==> src/rtl/edge_map_packer.sv <==
// edge_map_packer: packs a 1-bit-per-pixel edge stream into bytes and writes them to a frame memory
//    clk        system clock, all logic on posedge
//    rst        asynchronous active-low reset
//    pix_in     edge pixel, edge bit is pix_in[23]
//    pix_valid  pixel valid (no backpressure)
//    sof        start of frame, qualifies pixel (0,0)
//    wr_en/wr_addr/wr_data/wr_ready  byte write port, popped on wr_en&&wr_ready
//    busy       high in RUN and DRAIN
//    frame_done one-cycle pulse after the last byte of a frame is written
//    overflow   sticky, a byte was dropped because the FIFO was full
//    Macro PACK_MSB_FIRST_EN: column 8k+i lands in wr_data[7-i] instead of wr_data[i]
module edge_map_packer #(
   parameter int H_RES  = 640,
   parameter int V_RES  = 480,
   parameter int ADDR_W = 16
) (
   input  logic              clk,
   input  logic              rst,
   input  logic [23:0]       pix_in,
   input  logic              pix_valid,
   input  logic              sof,
   output logic              wr_en,
   output logic [ADDR_W-1:0] wr_addr,
   output logic [7:0]        wr_data,
   input  logic              wr_ready,
   output logic              busy,
   output logic              frame_done,
   output logic              overflow
);
   localparam int CW = $clog2(H_RES + 8);
   localparam int RW = $clog2(V_RES + 1);
   localparam logic [CW-1:0] COL_LAST = CW'(H_RES - 1);
   localparam logic [RW-1:0] ROW_LAST = RW'(V_RES - 1);
   typedef enum logic [1:0] {IDLE, RUN, DRAIN, DONE} state_t;
   state_t state, state_nx;
   logic [CW-1:0] col, cur_col;
   logic [RW-1:0] row, cur_row;
   logic [ADDR_W-1:0] addr, cur_addr, a1;
   logic [7:0] sr, byte_nx, d1;
   logic [2:0] pos;
   logic [1:0] cnt, occ;
   logic start, acc, line_end, byte_end, last, pop, push;
   // A sof pixel overrides the running counters so it is always (0,0), address 0, empty byte.
   always_comb begin
      start    = pix_valid && sof && (state == IDLE || state == RUN);
      acc      = start || (pix_valid && state == RUN);
      cur_col  = start ? '0 : col;
      cur_row  = start ? '0 : row;
      cur_addr = start ? '0 : addr;
`ifdef PACK_MSB_FIRST_EN
      pos      = 3'd7 - cur_col[2:0];
`else
      pos      = cur_col[2:0];
`endif
      byte_nx  = (start ? 8'h00 : sr) | ({7'b0, pix_in[23]} << pos);
      line_end = cur_col == COL_LAST;
      byte_end = acc && (cur_col[2:0] == 3'd7 || line_end);
      last     = acc && line_end && cur_row == ROW_LAST;
      wr_en    = cnt != 2'd0;
      pop      = wr_en && wr_ready;
      occ      = cnt - {1'b0, pop};
      push     = byte_end && occ != 2'd2;
      busy       = state == RUN || state == DRAIN;
      frame_done = state == DONE;
      state_nx = state;
      case (state)
         IDLE:  state_nx = start ? (last ? DRAIN : RUN) : IDLE;
         RUN:   state_nx = last ? DRAIN : RUN;
         DRAIN: state_nx = (occ == 2'd0) ? DONE : DRAIN;
         DONE:  state_nx = IDLE;
         default: state_nx = IDLE;
      endcase
   end
   always_ff @(posedge clk or negedge rst) begin
      if (!rst) begin
         state    <= IDLE;
         col      <= '0;
         row      <= '0;
         sr       <= '0;
         addr     <= '0;
         cnt      <= '0;
         wr_addr  <= '0;
         wr_data  <= '0;
         a1       <= '0;
         d1       <= '0;
         overflow <= 1'b0;
      end else begin
         state <= state_nx;
         if (acc) begin
            col  <= line_end ? '0 : cur_col + 1'b1;
            row  <= line_end ? cur_row + 1'b1 : cur_row;
            sr   <= byte_end ? 8'h00 : byte_nx;
            // a dropped byte still consumes its address
            addr <= byte_end ? cur_addr + 1'b1 : cur_addr;
         end
         overflow <= (byte_end && !push) || (overflow && !(start && state == IDLE));
         if (pop) begin
            wr_data <= d1;
            wr_addr <= a1;
         end
         if (push && occ == 2'd0) begin
            wr_data <= byte_nx;
            wr_addr <= cur_addr;
         end
         if (push && occ == 2'd1) begin
            d1 <= byte_nx;
            a1 <= cur_addr;
         end
         cnt <= occ + {1'b0, push};
      end
   end
endmodule
==> config.mk <==
export PLATFORM = ihp-sg13g2
export DESIGN_NAME = edge_map_packer
export DESIGN_NICKNAME = d
export VERILOG_FILES = /design/src/rtl/edge_map_packer.sv
export SDC_FILE = /design/constraint.sdc
export NUM_CORES = 1
export LEC_CHECK = 0
export ABC_CLOCK_PERIOD_IN_PS = 3300
export BUFFER_PORTS_ARGS = -buffer_cell sg13g2_buf_2
export CAP_MARGIN = 10
export CORE_AREA = 18 18 170 143
export DETAILED_ROUTE_END_ITERATION = 6
export DIE_AREA = 0 0 188 161
export GPL_ROUTABILITY_DRIVEN = 0
export PLACE_DENSITY = 0.71
export SYNTH_ARGS = -nofsm -noshare
export SYNTH_HDL_FRONTEND = slang
export SYNTH_SLANG_ARGS = --single-unit
==> constraint.sdc <==
create_clock -name clk -period 3.3 [get_ports clk]
set_input_delay 0.66 -clock clk [delete_from_list [all_inputs] [get_ports clk]]
set_output_delay 0.66 -clock clk [all_outputs]
set_load 0.05 [all_outputs]
# Word-level counts from Yosys, hierarchy flattened
# Cells that the tools add are included.
word_totals:
  register_bits: 96
  latch_bits: 0
  mem_bits_rw: 0
  romBits: 0
  in_bits: 29
  out_inout_bits: 28
  word_cells: 66
  memories: 0
op_classes:
  addsub: 5
  n_mul: 0
  div: 0
  n_lt_le_gt_ge: 0
  eq_ne: 8
  shift: 1
  muxes: 16
  bitwise_logic: 1
  n_reduce_logical: 24
ops:
  columns: ["op", "count"]
  rows:
  - ["16-bit two-way mux", 4]
  - ["8-bit two-way mux", 4]
  - ["10-bit two-way mux", 2]
  - ["9-bit two-way mux", 2]
  - ["16-bit by 1-bit adder with 16-bit output, second input constant", 1]
  - ["1-bit logical AND", 13]
  - ["10-bit by 1-bit adder with 10-bit output, second input constant", 1]
  - ["10-bit equality test, second input constant", 1]
  - ["9-bit by 1-bit adder with 9-bit output, second input constant", 1]
  - ["9-bit equality test, second input constant", 1]
  - ["8-bit bitwise OR", 1]
  - ["2-bit case mux with 4 select lines", 1]
  - ["1-bit by 3-bit left shift with 8-bit output", 1]
  - ["1-bit logical OR", 5]
  - ["2-bit by 1-bit equality test with 1-bit output, second input constant", 2]
  - ["2-bit equality test, second input constant", 2]
  - ["2-bit logical NOT", 2]
  - ["2-bit two-way mux", 2]
  - ["2-bit nonzero test", 2]
  - ["3-bit equality test, second input constant", 1]
  - ["2-bit by 1-bit adder with 2-bit output", 1]
  - ["1-bit logical NOT", 2]
  - ["2-bit inequality test, second input constant", 1]
  - ["2-bit by 1-bit subtractor with 2-bit output", 1]
  - ["1-bit two-way mux", 1]

# Depth between registers and ports, before layout
# Gate-level depths: netlist (run 1).
logic_depth:
  word_depth: 11
  ltp_mapped: 9
  depth_no_buf: 4

# Worst setup path before layout (run 1)
# OpenSTA, ideal clock, no wires.
synth_timing:
  kind: "input -> register"
  startpoint: "input pix_valid"
  endpoint: "register addr[14]"
  setup_ps: 122
  arrival_time_ps: 1421
  t_required_ps: 3178
  slack_ps: 1758
  cell_stages: 7
  path_buffers: 3
  cell_sequence: "nand3b_1 > buf_4 > or3_1 > buf_4 > buf_4 > nor3_1 > mux2_1"
synth_between:
  elab_chain_len: 7
  word_cells_on_any_way: 12
  cone_classes: "add/sub (1); eq/ne (2); mux (3); reduce/logical (6)"
synth_rtl:
  columns: ["element", "line_no", "text"]
  rows:
  - ["from (decl)", "20", "input logic pix_valid,"]
  - ["parallel branches: the longest is 7 deep, another holds 16-bit by 1-bit adder with 16-bit output", null, null]
  - ["to (signal assigned)", "94", "addr <= byte_end ? cur_addr + 1'b1 : cur_addr;"]
  - ["to (decl)", "38", "logic [ADDR_W-1:0] addr, cur_addr, a1;"]
# Parallel ways; which one is timed is not known.
# A chain may end at the register's enable or synchronous reset.

# Final worst setup path (run 1)
layout_timing:
  startpoint: "input pix_valid"
  endpoint: "register wr_data[0]"
layout_between:
  elab_chain_len: 9
  word_cells_on_any_way: 16
  cone_classes: "eq/ne (2); shift (1); mux (3); bitwise (1); reduce/logical (9)"
layout_rtl:
  columns: ["element", "line_no", "text"]
  rows:
  - ["1-bit logical AND (2 in series)", "45", "start = pix_valid && sof && (state == IDLE || state == RUN);"]
  - ["10-bit two-way mux", "47", "cur_col = start ? '0 : col;"]
  - ["10-bit equality test / 3-bit equality test (equally long branches)", "56, 57", null]
  - ["1-bit logical OR", "57", "byte_end = acc && (cur_col[2:0] == 3'd7 || line_end);"]
  - ["1-bit logical AND", "57", null]
  - ["1-bit logical AND", "62", "push = byte_end && occ != 2'd2;"]
  - ["1-bit logical AND", "101", "if (push && occ == 2'd0) begin"]
  - ["8-bit two-way mux / 2-bit nonzero test (equally long branches)", null, null]
  - ["to (signal assigned)", "102", "wr_data <= byte_nx;"]
  - ["to (decl)", "24", "output logic [7:0] wr_data,"]
# Several ways; a longest one is shown, not always the timed one.

==> results of run 1 <==
[logic make-up (layout without fill, tap and decap cells)]
logic type	after synthesis	count (layout)	share of synthesized area
simple gates	170	170	0.179
flops	96	96	0.516
mux	84	84	0.167
buf+inv	55	110	0.0699
compound gates	44	44	0.0488
xor+xnor	12	12	0.0191
[report_power, final]
| group | switching, mW | total (mW) | internal [mW] |
|---|---|---|---|
| clock | 0.336 | 1.06 | 0.725 |
| sequential | 0.0212 | 1.67 | 1.65 |
| combinational | 0.152 | 0.245 | 0.0928 |
| total | 0.509 | 2.98 | 2.47 |
[critical path, stage by stage]
cell      delay, ps
buf_2            70
nand3b_1        280
nor3_2          310
nand3b_1        450
buf_2           260
mux2_1          160
[final timing paths]
path	from	end	cells past startpoint
setup / recovery	pix_valid	wr_data[0]$_DFFE_PN0P_	6
hold / removal	sr[7]$_DFFE_PN0P_	sr[7]$_DFFE_PN0P_	1
setup reg to reg	state[1]$_DFF_PN0_	wr_data[0]$_DFFE_PN0P_	5
hold reg to reg	sr[7]$_DFFE_PN0P_	sr[7]$_DFFE_PN0P_	1
max in group asynchronous	rst	wr_addr[8]$_DFFE_PN0P_	4
min in group asynchronous	rst	addr[8]$_DFFE_PN0P_	1
[area by class of cell]
| type | count | area [µm²] |
|---|---|---|
| multi-input cells | 310 | 3780 |
| fillers | 969 | 8400 |
| inverters | 14 | 76.2 |
| clock buffers | 17 | 749 |
| repair buffers | 79 | 642 |
| flip-flops and latches | 96 | 4700 |
[state kept, by name (all words and copies together), names as in the netlist]
signal,flops
wr_data,8
row,9
wr_addr,16
overflow,1
addr,16
cnt,2
sr,8
state,2
d1,8
col,10
a1,16
[metal layers]
layer | global-route usage | routed length (µm) | vias to the layer above
Metal5 | 0 | 0 | -
Metal4 | 0 | 166 | 0
Metal2 | 0.174 | 7960 | 1636
Metal1 | - | - | 1787
Metal3 | 0.102 | 6360 | 45
[layout by cell type (no fill, tap or decap), types with 2 or more instances in the layout]
| cell | n |
|---|---|
| o21ai_1 | 13 |
| or3_1 | 5 |
| and2_1 | 22 |
| a21o_1 | 9 |
| nor2b_1 | 9 |
| and4_1 | 4 |
| xnor2_1 | 9 |
| buf_16 | 16 |
| or2_1 | 2 |
| dfrbpq_1 | 96 |
| buf_2 | 34 |
| nor4_2 | 3 |
| nand3_1 | 12 |
| buf_1 | 44 |
| inv_1 | 14 |
| nor2_1 | 30 |
| nand2b_1 | 12 |
| or4_1 | 3 |
| a221oi_1 | 2 |
| nor3_1 | 15 |
| and3_1 | 3 |
| nand4_1 | 12 |
| nand2_1 | 20 |
| nor4_1 | 8 |
| xor2_1 | 3 |
| a21oi_1 | 19 |
| mux2_1 | 84 |
| nand3b_1 | 6 |
[metrics by stage]
step                      cell area, µm²   util  hold slack [ps]  worst slack, ps
after floorplan                     9120      -              259             1760
after detailed placement            9200  0.501              272              911
after CTS                           9950  0.542              281             1220
final                               9950  0.542              278             1270
after global routing                9950  0.542              298             1080
after global placement              9200  0.501              270              907
[synthesized netlist by cell type (all sizes together)]
master,instances,area [µm²]
dfrbpq,96,4700
mux2,84,1520
buf,41,561
nor2,30,218
and2,22,200
nand2,20,145
a21oi,19,172
nor3,16,152
inv,14,76.2
nand2b,13,123
o21ai,13,118
nand3,12,109
nand4,12,131
nor4,11,152
a21o,9,114
nor2b,9,81.6
xnor2,9,131
nand3b,6,76.2
or3,6,78.0
and4,4,58.1
and3,3,38.1
or2,3,29.0
or4,3,43.5
xor2,3,43.5
a221oi,2,29.0
a22oi,1,10.8
==> impl_metrics.yaml, run 1 <==
status:
  status: "finished, violations left"
  violations: "max-fanout violations"
global_route:
  antenna_found_initial: 0
  grtUsageTotal: 0.0669
  overflow: 0
  grt_pass1_vias: 3643
  grt_pass1_wl_um: 23800
  grt_start_max_net_pins: 17
place:
  numPortBuffers: 33
  dp_hpwl_um: 10800
  dp.cells: 499
setup_path:
  arrival_ps: 2200
  crit_path_start_kind: "input pin"
  crit_type: "in2reg"
  crit_path_end_kind: "flip-flop"
  r2r_slack_ps: 1440
  crit_fanout: 8
  cp.required_ps: 3480
power:
  peakVddDrop_v: 0.00285
  p_per_area_mw_per_mm2: 299
  power_leakage_nw: 589
  total_power_mw: 2.98
final_layout:
  syn2layout_area_growth_pct: 9.11
  layout-drive-gt1-share: 0.114
  nets: 547
  stdcell_count: 516
  antenna_cells: 0
timing:
  fmax_mhz: 493
  tightest_slew_ps: 418
  finalCriticalPeriod_ps: 2030
  rsz0062_at_grt: "false"
  hold_viol_final: 0
  tns_ps: 0
  slew-limit-headroom: 0.833
  finalCritPeriodShare: 0.615
  setup_viol: 0
  fin_worst_skew_ps: 4.75
  slew_viol_final: 0
  drv_fanout: 1
detailed_routing:
  viasPerCell: 6.72
  routedWlPerCell_um: 28.1
  first_pass_iters: 4
  drc: 0
  totalWireLength_um: 14500
  drt-initial-drc-count: 174
  vias: 3468
  ant_nets: 0
die:
  rows: 32
  core_mm2: 0.0183
  die_area_mm2: 0.0303
  io_pins: 57
  tapCellCount: 0
  die_w_um: 188
  fp.dieH_um: 161
  start_util: 0.497
clocking:
  clk_pin_slew_worst_paths_ps: 30
  cts_root_buf: "buf_8"
  clock_sinks: 96
  cts_htree_levels: 4
  clk_latency_ps: 300
  hold_buffers: 0
  tritoncts: "built"
  cts_made_buffers: 17
  cts_resized: 0
  cts.path.max_buffers: 2
  cts_setup_buffers: 0
synth:
  yosysWarnings: 1
  ys_seq_area_frac: 0.516
  synth_nets: 490
  syn_inst: 461
  synth_cell_types: 35
  ys_seq_elements: 96
  synthesis.area_mm2: 0.00912
  syn_avg_cell_area_um2: 19.8
worst_hold_path:
  min_path_type: "reg2reg"
run:
  cap_viol_max_count: 0
No activity file was read; power rests on OpenSTA's default activity.
==> run 2, diff against run 1 <==
--- a/config.mk
+++ b/config.mk
@@ -5,12 +5,13 @@
 export SDC_FILE = /design/constraint.sdc
 export NUM_CORES = 1
 export LEC_CHECK = 0
-export ABC_CLOCK_PERIOD_IN_PS = 3300
+export ABC_AREA = 1
+export ABC_CLOCK_PERIOD_IN_PS = 2000
 export BUFFER_PORTS_ARGS = -buffer_cell sg13g2_buf_2
 export CAP_MARGIN = 10
-export CORE_AREA = 18 18 170 143
+export CORE_AREA = 18 18 163 137
 export DETAILED_ROUTE_END_ITERATION = 6
-export DIE_AREA = 0 0 188 161
+export DIE_AREA = 0 0 181 155
 export GPL_ROUTABILITY_DRIVEN = 0
 export PLACE_DENSITY = 0.71
 export SYNTH_ARGS = -nofsm -noshare
==> constraint.sdc (replaced) <==
create_clock -name clk -period 2 [get_ports clk]
set_input_delay 0.4 -clock clk [delete_from_list [all_inputs] [get_ports clk]]
set_output_delay 0.4 -clock clk [all_outputs]
set_load 0.05 [all_outputs]
==> run 2 against run 1 <==
Flip-flop and latch count is the same; total power grew 88%; sequential power grew 83%; combinational power grew to 3.3 times the previous value; area after synthesis shrank 9.8%; die area shrank 7.3%; largest power group unchanged; the run still ends with max-fanout violations unresolved; critical endpoint is now addr[12]$_DFFE_PN0P_; hold slack gained 7.0 ps; via count grew 7.2%; first-iteration DRC count grew 23%; wire length shrank 0.75%; largest cell class unchanged; critical path type is now reg2reg.
==> impl_metrics.yaml, run 2 <==
status:
  status: "finished, violations left"
  violations: "max-fanout violations"
synth:
  synth_cell_types: 27
  synthTopCellsByCount: "dfrbpq_1 (96), nand2_1 (68), inv_1 (55)"
  yosysTopAreaCell: "dfrbpq_1"
  synth_top_area_frac: 0.572
  yosysMostFrequentCell: "dfrbpq_1"
  ys_seq_elements: 96
  synth_nets: 532
  yosys-top-cells-area: "dfrbpq_1 (57%), nand2_1 (6.0%), nand3_1 (5.8%)"
  ys_seq_area_frac: 0.572
  yosysWarnings: 1
  syn_avg_cell_area_um2: 16.4
  syn_inst: 503
  synthesis.area_mm2: 0.00823
  synthFlopType: "dfrbpq_1"
setup_path:
  path_common_cell: "nand4_1"
  cp.required_ps: 2160
  slowest_delay_ps: 240
  crit_fanout: 7
  crit_path_start_kind: "flip-flop"
  crit_type: "reg2reg"
  crit_path_cell_trace: "inv_4, nand3_1, buf_8, nand2_2, inv_1, nand4_1, nor2_2, nand4_1, nor3_2, nand4_1, nor3_2, buf_1, o21ai_1"
  cp_slowest_cell: "dfrbpq_1"
  crit_path_end_kind: "flip-flop"
  cp_top_family: "simple AND/OR/NAND/NOR gates"
  critPathBufInv: 4
  arrival_ps: 2030
timing:
  slew-limit-headroom: 0.882
  drv_fanout: 1
  hold_viol_final: 0
  slew_viol_final: 0
  setup_viol: 0
  finalCritPeriodShare: 0.933
  rsz0062_at_grt: "true"
  fmax_mhz: 536
  hold_slack_ps: 285
  tightest_slew_ps: 295
  setup_slack_ps: 134
  fin_worst_skew_ps: 3.20
  finalCriticalPeriod_ps: 1870
  tns_ps: 0
global_route:
  grt_pass1_vias: 3848
  overflow: 0
  antenna_found_initial: 0
  grt_pass1_wl_um: 23500
  grt_start_max_net_pins: 17
  grtUsageTotal: 0.0719
detailed_routing:
  first_pass_iters: 4
  totalWireLength_um: 14400
  drc: 0
  routedWlPerCell_um: 23.7
  viasPerCell: 6.13
  vias: 3716
  drt-initial-drc-count: 214
  ant_nets: 0
clocking:
  clk_pin_slew_worst_paths_ps: 30
  cts_made_buffers: 17
  cts_root_buf: "buf_8"
  cts_htree_levels: 4
  cts.path.max_buffers: 2
  tritoncts: "built"
  clk_latency_ps: 290
  clock_sinks: 96
die:
  start_util: 0.486
  die_area_mm2: 0.0281
  die_w_um: 181
  fp.dieH_um: 155
  rows: 31
  core_mm2: 0.0169
  tapCellCount: 0
  io_pins: 57
final_layout:
  regArea_mm2: 0.00470
  reg.largest.list: "a1 (16), addr (16), wr_addr (16)"
  layout_commonest_cell: "dfrbpq_1"
  fillers: 920
  nets: 637
  multi_input_area_mm2: 0.00303
  antenna_cells: 0
  syn2layout_area_growth_pct: 17.9
  final_cell_mix: "dfrbpq_1 (96), nand2_1 (67), buf_1 (67), inv_1 (55), nand3_1 (53)"
  layout-drive-gt1-share: 0.120
run:
  cap_viol_max_count: 0
place:
  dp_hpwl_um: 10800
  pre_cts_ws_ps: -3.49
  numPortBuffers: 33
power:
  p_per_area_mw_per_mm2: 578
  peakVddDrop_v: 0.0113
  power_leakage_nw: 505
worst_hold_path:
  min_path_type: "reg2reg"
## run 2: cell count changes in the layout (fill, tap and decap cells not counted), sizes merged, moves of 13 or more
cell / change
a21oi: +13
and2: -20
buf: +30
inv: +42
mux2: -80
nand2: +51
nand3: +41
o21ai: +31
## run 2: layer usage
metal | routed length (µm) | GRT usage | up-vias
Metal1 | - | - | 1954
Metal2 | 7560 | 0.183 | 1683
Metal3 | 6420 | 0.113 | 77
Metal4 | 386 | 0 | 2
Metal5 | 9 | 0 | -
## run 2: cells by family after synthesis
family	synth area share
xor+xnor	0.0282
compound gates	0.0943
simple gates	0.236
flops	0.572
mux	0.00882
buf+inv	0.0611
## run 2: stage by stage
step / instance area (µm²) / std cells / utilization / total power [mW]
2_1_floorplan: 8230 / 503 / - / 3.61
3_3_place_gp: 8930 / 587 / 0.528 / 3.86
3_5_place_dp: 8930 / 587 / 0.528 / 3.88
4_1_cts: 9680 / 604 / 0.572 / 5.63
5_1_grt: 9700 / 606 / 0.573 / 5.79
6_report: 9700 / 606 / 0.573 / 5.60
## run 2: worst register-to-register path: cells and delay by family, from the launching register on
| kind | cells | stage delay (ps) |
|---|---|---|
| DFF | 1 | 240 |
| and+or+nand+nor | 8 | 1080 |
| buffers and inverters | 4 | 330 |
| AOI/OAI and AO/OA | 1 | 80 |
## run 2: final timing paths
kind | start | endpoint | slack, ps | depth (start not counted)
setup / recovery | state[1]$_DFF_PN0_ | addr[12]$_DFFE_PN0P_ | 130 | 13
hold / removal | d1[1]$_DFFE_PN0P_ | d1[1]$_DFFE_PN0P_ | 290 | 2
setup reg to reg | state[1]$_DFF_PN0_ | addr[12]$_DFFE_PN0P_ | 130 | 13
hold reg to reg | d1[1]$_DFFE_PN0P_ | d1[1]$_DFFE_PN0P_ | 290 | 2
max in group asynchronous | rst | cnt[1]$_DFF_PN0_ | 1130 | 3
min in group asynchronous | rst | a1[6]$_DFFE_PN0P_ | 330 | 1
## run 2: repair_timing
item | in CTS | in global routing
resized for setup | 0 | 1
setup endpoints to repair | 0 | 4
setup buffers | 0 | 2
endpoints found under the hold margin | 0 | 0
hold buffers | 0 | 0
## run 2: power by group
part           switching, mW  total [mW]  internal [mW]
combinational          0.547       0.800          0.253
sequential            0.0883        3.06           2.97
clock                  0.549        1.75           1.20
total                   1.18        5.60           4.42
## run 2: layout make-up
| type | instances | share of cell area |
|---|---|---|
| multi-input combinational | 328 | 0.312 |
| sequential | 96 | 0.485 |
| timing repair buffer | 109 | 0.0941 |
| clock buffer | 17 | 0.0772 |
| inverter | 56 | 0.0320 |
==> run 3, diff against run 2 <==
==> constraint.sdc (replaced) <==
create_clock -name clk -period 2 [get_ports clk]
set_input_delay 0.3 -clock clk [delete_from_list [all_inputs] [get_ports clk]]
set_output_delay 0.3 -clock clk [all_outputs]
set_load 0.05 [all_outputs]
==> run 3 against run 2 <==
The run still ends with max-fanout violations unresolved; cell count fell by 0.33%; sequential power is essentially flat; total power is essentially flat; clock-buffer cell count did not move; fmax decreased by 5.2%; design area is 0.24% lower; flip-flop and latch count unchanged; via count rose by 0.54%; critical path type unchanged.
==> impl_metrics.yaml, run 3 (synthesized netlist as in run 2, its figures left out) <==
status:
  status: "finished, violations left"
  violations: "max-fanout violations"
run:
  cap_viol_max_count: 0
global_route:
  grt_start_max_net_pins: 17
  grtUsageTotal: 0.0733
  grt_pass1_vias: 3922
  overflow: 0
  grt_pass1_wl_um: 23900
  antenna_found_initial: 0
setup_path:
  crit_path_start_kind: "flip-flop"
  path_common_cell: "nand4_1"
  cp_slowest_cell: "nand3_1"
  reg2reg_depth: 11
  r2r_slack_ps: 30
  cp_top_family: "simple AND/OR/NAND/NOR gates"
  critPathBufInv: 2
  arrival_ps: 2130
  slowest_delay_ps: 230
  crit_path_end_kind: "flip-flop"
  crit_fanout: 6
  worstSetupStartpoint: "state[1]$_DFF_PN0_"
  rr_startpoint: "state[1]$_DFF_PN0_"
  crit_type: "reg2reg"
  crit_path_cell_trace: "inv_4, nand3_1, nand2_2, nand4_1, nor2_2, nand4_1, nor3_2, nand4_1, nor3_2, buf_1, xnor2_1"
  crit_cells: 11
  crit_end: "addr[13]$_DFFE_PN0P_"
  r2r-end: "addr[13]$_DFFE_PN0P_"
  cp.required_ps: 2170
final_layout:
  syn2layout_area_growth_pct: 17.6
  nets: 635
  final_cell_mix: "dfrbpq_1 (95), nand2_1 (67), buf_1 (64), inv_1 (55), nand3_1 (53)"
  antenna_cells: 0
  reg.largest.list: "a1 (16), addr (16), wr_addr (16)"
  layout-drive-gt1-share: 0.126
  layout_commonest_cell: "dfrbpq_1"
die:
  rows: 31
  fp.dieH_um: 155
  die_w_um: 181
  io_pins: 57
  die_area_mm2: 0.0281
  tapCellCount: 0
  start_util: 0.486
  core_mm2: 0.0169
clocking:
  cts_made_buffers: 17
  clk_latency_ps: 290
  cts_htree_levels: 4
  clk_pin_slew_worst_paths_ps: 30
  cts_root_buf: "buf_8"
  tritoncts: "built"
  hold_buffers: 0
  clock_sinks: 96
  cts.path.max_buffers: 2
detailed_routing:
  ant_nets: 0
  drc: 0
  drt-initial-drc-count: 223
  first_pass_iters: 4
  totalWireLength_um: 14700
  routedWlPerCell_um: 24.3
  vias: 3736
  viasPerCell: 6.19
timing:
  slew_viol_final: 0
  fmax_mhz: 508
  finalCritPeriodShare: 0.984
  hold_viol_final: 0
  tightest_slew_ps: 267
  hold_slack_ps: 250
  finalCriticalPeriod_ps: 1970
  slew-limit-headroom: 0.893
  fin_worst_skew_ps: 4.29
  drv_fanout: 1
  setup_viol: 0
  tns_ps: 0
  rsz0062_at_grt: "true"
power:
  power_leakage_nw: 509
  p_per_area_mw_per_mm2: 579
  peakVddDrop_v: 0.00842
place:
  numPortBuffers: 33
  dp_hpwl_um: 11000
worst_hold_path:
  min_path_type: "in2async"
-- run 3: cell count changes in the layout (fill, tap and decap cells not counted) --
cell / delta
buf_2: +2
dfrbpq_1: -1
buf_8: -1
dfrbpq_2: +1
and2_1: -1
buf_1: -3
and2_2: +1
-- run 3: worst register-to-register path, stage delays in order (launching register included) --
cell      delay (ps)
dfrbpq_2         210
inv_4             30
nand3_1          230
nand2_2          120
nand4_1          230
nor2_2           110
nand4_1          160
nor3_2           140
nand4_1          210
nor3_2           210
buf_1            120
xnor2_1           80
-- run 3: what timing repair did --
action                                  4_1_cts  5_1_grt
endpoints found under the setup margin        0        8
setup buffers                                 0        9
resized for setup                             0        5
-- run 3: cell type report --
type | instances | area (µm²)
clock buffers | 17 | 749
fillers | 915 | 7250
inverters | 56 | 310
multi-input cells | 328 | 3030
flip-flops and latches | 96 | 4700
repair buffers | 107 | 885
-- run 3: worst min path at each step --
stage | start | end | cells after the start
2_1_floorplan | col[8]$_DFFE_PN0P_ | col[8]$_DFFE_PN0P_ | 1
5_1_grt | rst | wr_addr[6]$_DFFE_PN0P_ | 1
3_5_place_dp | col[8]$_DFFE_PN0P_ | col[8]$_DFFE_PN0P_ | 1
4_1_cts | rst | wr_addr[6]$_DFFE_PN0P_ | 1
3_3_place_gp | col[6]$_DFFE_PN0P_ | col[6]$_DFFE_PN0P_ | 1
6_report | rst | wr_addr[6]$_DFFE_PN0P_ | 1
-- run 3: power breakdown --
part / switching [mW] / internal [mW]
Sequential: 0.0914 / 2.97
Clock: 0.547 / 1.20
Combinational: 0.552 / 0.249
-- run 3: metrics by stage --
step	util	cells	setup WS, ps	power, mW	area (µm²)
6_report	0.572	604	31.8	5.61	9680
5_1_grt	0.572	604	-123	5.81	9680
4_1_cts	0.567	595	121	5.63	9600
3_5_place_dp	0.523	578	33.1	3.89	8850
3_3_place_gp	0.523	578	76.5	3.86	8850
2_1_floorplan	-	503	293	3.61	8230
-- run 3: per-layer routing --
metal   wire (µm)  track usage  vias up
Metal1          -            -     1942
Metal2       7920        0.186     1719
Metal3       6210        0.112       73
Metal4        540      0.00458        2
Metal5          6            0        -
